<file path="src/rtl/seq_detect4_pkg.sv">
// rtl/seq_detect4_pkg.sv - state encodings, widths and KMP fallback table builder for seq_detect4
package seq_detect4_pkg;

  localparam int ST_W = 3;
  localparam logic [3:0] DEFAULT_PATTERN = 4'b1011;

  typedef enum logic [ST_W-1:0] {
    ST_IDLE = 3'd0,
    ST_M1   = 3'd1,
    ST_M2   = 3'd2,
    ST_M3   = 3'd3,
    ST_HIT  = 3'd4
  } state_t;

  // Entry {k, bit} (k = bits matched, 0..4) holds the longest suffix of
  // (matched prefix + bit) that is also a prefix of pat; a full match yields k+1.
  function automatic logic [29:0] kmp_table(input logic [3:0] pat);
    logic [29:0] tbl;
    logic [4:0]  seq;
    int          len;
    int          best;
    logic        ok;
    tbl = '0;
    for (int k = 0; k < 5; k++) begin
      for (int b = 0; b < 2; b++) begin
        seq = '0;
        for (int i = 0; i < 4; i++) begin
          if (i < k) seq[i] = pat[3-i];
        end
        seq[k] = b[0];
        len  = k + 1;
        best = 0;
        for (int j = 1; j <= 4; j++) begin
          if (j <= len) begin
            ok = 1'b1;
            for (int m = 0; m < 4; m++) begin
              if (m < j && seq[len-j+m] != pat[3-m]) ok = 1'b0;
            end
            if (ok) best = j;
          end
        end
        tbl[(k*2+b)*3 +: 3] = best[2:0];
      end
    end
    return tbl;
  endfunction

endpackage

</file>
<file path="src/rtl/seq_detect4_if.sv">
// rtl/seq_detect4_if.sv - serial input, count control and status bundle for seq_detect4
interface seq_detect4_if
  import seq_detect4_pkg::*;
#(
  parameter int CNT_W = 8
);

  logic             din_valid;
  logic             din;
  logic             cnt_clr;
  logic             detect;
  logic [ST_W-1:0]  state;
  logic [CNT_W-1:0] match_cnt;
  logic             cnt_sat;

  modport master (
    output din_valid, din, cnt_clr,
    input  detect, state, match_cnt, cnt_sat
  );

  modport slave (
    input  din_valid, din, cnt_clr,
    output detect, state, match_cnt, cnt_sat
  );

endinterface

</file>
<file path="src/rtl/seq_detect4_sat_counter.sv">
// rtl/seq_detect4_sat_counter.sv - saturating event counter with synchronous clear
module sat_counter #(
  parameter int W = 8
) (
  input  logic         clk,
  input  logic         reset,
  input  logic         clr,
  input  logic         inc,
  output logic [W-1:0] cnt,
  output logic         sat
);

  logic [W-1:0] cnt_nxt;

  always_comb begin
    cnt_nxt = cnt;
    if (inc && !sat) cnt_nxt = cnt + W'(1);
  end

  // sat is registered from the next count so it rises with the count reaching max
  always_ff @(posedge clk) begin
    if (reset || clr) begin
      cnt <= '0;
      sat <= 1'b0;
    end else begin
      cnt <= cnt_nxt;
      sat <= &cnt_nxt;
    end
  end

endmodule

</file>
<file path="src/rtl/seq_detect4.sv">
// rtl/seq_detect4.sv - serial Moore 4-bit pattern detector; SEQ_DETECT_OVERLAP_EN enables overlapping matches
module seq_detect4
  import seq_detect4_pkg::*;
#(
  parameter logic [3:0] PATTERN = DEFAULT_PATTERN,
  parameter int         CNT_W   = 8
) (
  input  logic         clk,
  input  logic         reset,
  seq_detect4_if.slave bus
);

  localparam logic [29:0] KMP = kmp_table(PATTERN);

  state_t     state;
  state_t     state_nxt;
  logic [2:0] row;
  logic       legal;
  logic       hit_entry;

  always_ff @(posedge clk) begin
    if (reset) state <= ST_IDLE;
    else       state <= state_nxt;
  end

  always_comb begin
    state_nxt = state;
    row       = 3'd0;
    legal     = 1'b1;
    case (state)
      ST_IDLE, ST_M1, ST_M2, ST_M3: row = state;
`ifdef SEQ_DETECT_OVERLAP_EN
      ST_HIT:                       row = 3'd4;
`else
      ST_HIT:                       row = 3'd0;
`endif
      default:                      legal = 1'b0;
    endcase
    // Illegal encodings recover to IDLE even while the input is stalled
    if (!legal)             state_nxt = ST_IDLE;
    else if (bus.din_valid) state_nxt = state_t'(KMP[int'({row, bus.din})*3 +: 3]);
  end

  assign hit_entry = bus.din_valid && legal && (state_nxt == ST_HIT);
  assign bus.detect = (state == ST_HIT);
  assign bus.state  = state;

  sat_counter #(.W(CNT_W)) u_match_cnt (
    .clk   (clk),
    .reset (reset),
    .clr   (bus.cnt_clr),
    .inc   (hit_entry),
    .cnt   (bus.match_cnt),
    .sat   (bus.cnt_sat)
  );

endmodule

</file>
<file path="src/flat_wrapper.sv">
// flat-port wrapper written by rule: the top's interface ports become plain ports
module seq_detect4_flat import seq_detect4_pkg::*;
#(
  parameter logic [3:0] PATTERN = DEFAULT_PATTERN,
  parameter int         CNT_W   = 8
)
  (clk, reset, bus_din_valid, bus_din, bus_cnt_clr, bus_detect, bus_state, bus_match_cnt, bus_cnt_sat);
  seq_detect4_if #(.CNT_W(CNT_W)) bus_i ();
  input  logic clk;
  input  logic reset;
  input wire logic [$bits(bus_i.din_valid)-1:0] bus_din_valid;
  input wire logic [$bits(bus_i.din)-1:0] bus_din;
  input wire logic [$bits(bus_i.cnt_clr)-1:0] bus_cnt_clr;
  output wire logic [$bits(bus_i.detect)-1:0] bus_detect;
  output wire logic [$bits(bus_i.state)-1:0] bus_state;
  output wire logic [$bits(bus_i.match_cnt)-1:0] bus_match_cnt;
  output wire logic [$bits(bus_i.cnt_sat)-1:0] bus_cnt_sat;
  assign bus_i.din_valid = bus_din_valid;
  assign bus_i.din = bus_din;
  assign bus_i.cnt_clr = bus_cnt_clr;
  assign bus_detect = bus_i.detect;
  assign bus_state = bus_i.state;
  assign bus_match_cnt = bus_i.match_cnt;
  assign bus_cnt_sat = bus_i.cnt_sat;
  seq_detect4 #(.PATTERN(PATTERN), .CNT_W(CNT_W)) u_core (.clk(clk), .reset(reset), .bus(bus_i));
endmodule
</file>
<file path="config.mk">
export PLATFORM = ihp-sg13g2
export DESIGN_NAME = seq_detect4_flat
export DESIGN_NICKNAME = d
export VERILOG_FILES = /design/src/rtl/seq_detect4_pkg.sv /design/src/rtl/seq_detect4_if.sv /design/src/rtl/seq_detect4_sat_counter.sv /design/src/rtl/seq_detect4.sv /design/src/flat_wrapper.sv
export SDC_FILE = /design/constraint.sdc
export NUM_CORES = 1
export LEC_CHECK = 0
export BUFFER_PORTS_ARGS = -buffer_cell sg13g2_buf_2
export CAP_MARGIN = 20
export CORE_AREA = 25 25 88 91
export DETAILED_ROUTE_END_ITERATION = 7
export DIE_AREA = 0 0 113 116
export PLACE_DENSITY = 0.5
export SLEW_MARGIN = 30
export SYNTH_ARGS = -nofsm -noshare
export SYNTH_HDL_FRONTEND = slang
export SYNTH_SLANG_ARGS = --single-unit
export TNS_END_PERCENT = 20
</file>
<file path="constraint.sdc">
create_clock -name clk -period 1 [get_ports clk]
set_clock_uncertainty 0.05 [all_clocks]
set_input_delay 0.15 -clock clk [delete_from_list [all_inputs] [get_ports clk]]
set_output_delay 0.15 -clock clk [all_outputs]
set_load 0.005 [all_outputs]
</file>
==> summary.txt <==
Clock network
  – Clock Path Buffers: 2
  – CTS HTree Levels: 1
  – Worst-skew pair later-pin latency: 0.17 ns
  – TritonCTS buffer count: 3
  – Worst-path clk slew: 0.07 ns
  – CTS Sinks: 12
  – Hold-fix buffers at CTS: 0
  – CTS tree: built
  – Clock root buffer: buf_2

Placed design
  – Port Buffers: 17
  – DP Area: 1440 µm²
  – Placed cells: 106
  – GPL Wtd Cong: just over 0.5
  – Dpl hpwl: 1.93 mm

Setup path
  – Worst path arrival time: about 0.94 ns
  – Crit start category: register
  – Kind of critical path: reg2reg
  – Worst-path maximum fanout: 7
  – Reg2Reg Setup Slack: 0.07 ns
  – Setup crit end kind: register
  – R2r worst-path depth: 4
  – Crit path required time: 1.01 ns
  – Reg2Reg Capture Point: u_core.u_match_cnt.cnt[6]
  – Reg2Reg Launch Point: u_core.bus.state[2]

STA
  – Setup Viol. Count Final: 0
  – Hold slack: approximately 0.057 ns
  – RSZ-0062 raised after global routing: true
  – Min cycle time layout: 0.927 ns
  – Peak Freq: 1.08 GHz
  – Final period util: 92.7%
  – Final Max Tran Viols: 0
  – Max-fanout violation count: 0
  – Final hold violations: 0
  – Worst-Margin Slew: approximately 0.18 ns
  – Rel. slew slack: 92.9%

Layout
  – Most frequent cells in the layout: buf_2 (21), buf_1 (12), tiehi (12), nor2_1 (11), dfrbpq_1 (8)
  – Final cell count without fillers: 114
  – Fin area: 1540 µm²
  – Fill count: 271
  – Most common cell after layout, fill and taps aside: buf_2
  – # nets final: roughly 120
  – Number of diodes: 0
  – P&R area growth vs syn: 33.7%
  – Layout cell share with drive strength beyond 1: 28.1%

Detailed routing
  – Drt first pass iters: 3
  – Iteration-0 DRC Markers: 27
  – Post-route DRC: 0
  – Via Count: 549
  – Vias per cell: 4.82
  – Final WL: 2.30 mm
  – Number of routed nets with antenna violations: 0
  – WL/cell: about 20 µm

Floorplanning
  – Total core area: 4010 µm²
  – Std cell rows: 17
  – Tapcells: 0
  – Starting Density: 28.7%
  – Die span in x: 113 µm
  – I/O pin cnt: 18
  – Die Ht: 116 µm
  – Die Area: 13,100 µm²

Global route
  – GRT Total Usage: 2.61%
  – Vias in the first global route: 569
  – Largest net degree at the start of global routing: 8
  – Initial antenna violation count: 0
  – First-pass GRT wire length: 3.65 mm
  – Total global routing overflow: 0

Yosys
  – #FFs+latches synth: 12
  – Top-area cell type share of the netlist area: 51.0%
  – Synth Cell Area: 1150 µm²
  – Count of different cell masters after synthesis: 24
  – Yosys top cell by area: dfrbpq_1
  – Synth top area cells: dfrbpq_1 (51%), nor2_1 (7.6%), xnor2_1 (7.6%)
  – Seq/Total Area, Yosys: 51.0%
  – Syn_area_per_cell: 16.5 µm²
  – Cell count after synthesis: 70
  – Synth warn: 1

Hold path
  – Hold path start: reset
  – Hold crit path type: in2reg
  – Cell depth of the worst hold path: 2
  – Worst min-delay path endpoint: u_core.bus.state[0]

Status
  – Status: completed

Job
  – Maxcap violations: 0

Pwr
  – Power per cell area: 551 nW/µm²
  – Peak supply drop: around 0.006 V
  – Leak Pwr: 157 nW
timing repair:
item                       4_1_cts  5_1_grt
setup endpoints to repair        1        8
gates resized for setup          2        7
setup buffers                    0        5
pin swaps                        0        5
final cells by class:
| type | instances | area [µm²] | area share, % |
|---|---|---|---|
| Sequential cell | 12 | 595 | 38.6 |
| Multi-Input combinational cell | 52 | 535 | 34.7 |
| Timing Repair Buffer | 31 | 274 | 17.8 |
| Tie cell | 12 | 87.1 | 5.65 |
| Clock buffer | 3 | 27.2 | 1.77 |
| Inverter | 4 | 21.8 | 1.41 |
worst max path at each step:
stage,start,endpoint,slack [ns],cells after the start
after detailed placement,u_core.u_match_cnt.cnt[0],u_core.u_match_cnt.cnt[7],0.03,4
after global placement,u_core.u_match_cnt.cnt[0],u_core.u_match_cnt.cnt[7],0.03,4
after floorplan,u_core.bus.state[2],u_core.u_match_cnt.cnt[7],0.07,4
final,u_core.bus.state[2],u_core.u_match_cnt.cnt[6],0.07,4
after global routing,u_core.bus.state[2],u_core.u_match_cnt.cnt[2],-0.02,5
after CTS,u_core.bus.state[1],bus_detect,0.005,4
report_power, final:
part / switching [W] / internal [W]
Clock: 0.0000964 / 0.0000602
Combinational: 0.0000247 / 0.0000171
Sequential: 0.00000243 / 0.000648
Total: 0.000124 / 0.000725
state kept, by name, summed over array words and instances (netlist names):
signal,cells
u_core.bus.state,3
u_core.u_match_cnt.cnt,8
u_core.u_match_cnt.sat,1
cell usage after synthesis:
master    instances
nand2b_1          2
nor3_2            1
nor4_2            1
or2_1             2
nand2_2           1
a21o_1            1
nand3_1           1
nand2_1           4
nor2_1           12
nand2b_2          1
nand3b_1          1
mux2_1            1
nor3_1            3
o21ai_1           2
and2_1            2
a21oi_1           5
inv_1             4
nor4_1            3
tiehi             1
buf_1             1
xnor2_1           6
nor2b_1           1
dfrbpq_1         12
nand4_1           2
cells by family after synthesis:
group,after synthesis,synth area share [%]
AND/OR/NAND/NOR,37,30.1
flip-flops,12,51.0
AO/OA/AOI/OAI,8,6.61
XOR/XNOR,6,7.56
buffers and inverters,5,2.52
multiplexers,1,1.57
other,1,0.630
metrics by stage:
stage | total power (W) | util (%) | worst slack [ns] | TNS (ns)
3_5_place_dp | 0.000697 | 36.0 | 0.0322 | 0
6_report | 0.000849 | 38.4 | 0.0734 | 0
4_1_cts | 0.000851 | 36.8 | 0.00459 | 0
5_1_grt | 0.000883 | 38.4 | -0.0181 | -0.0474
3_3_place_gp | 0.000697 | 36.0 | 0.0332 | 0
2_1_floorplan | 0.000681 | - | 0.0701 | 0
worst max-delay path: stages (launching register included):
cell and delay (ns):
dfrbpq_1 0.19, nand2b_2 0.16, nor4_2 0.21, a21o_1 0.16, a21oi_1 0.06
routing by layer:
layer / vias to the layer above / wire [µm] / track usage, %
Metal2: 230 / 1260 / 6.29
Metal5: - / 0 / 0
Metal4: 0 / 0 / 0
Metal3: 0 / 1030 / 4.31
Metal1: 319 / - / -
Note: power is estimated with default switching activity, not from simulation.
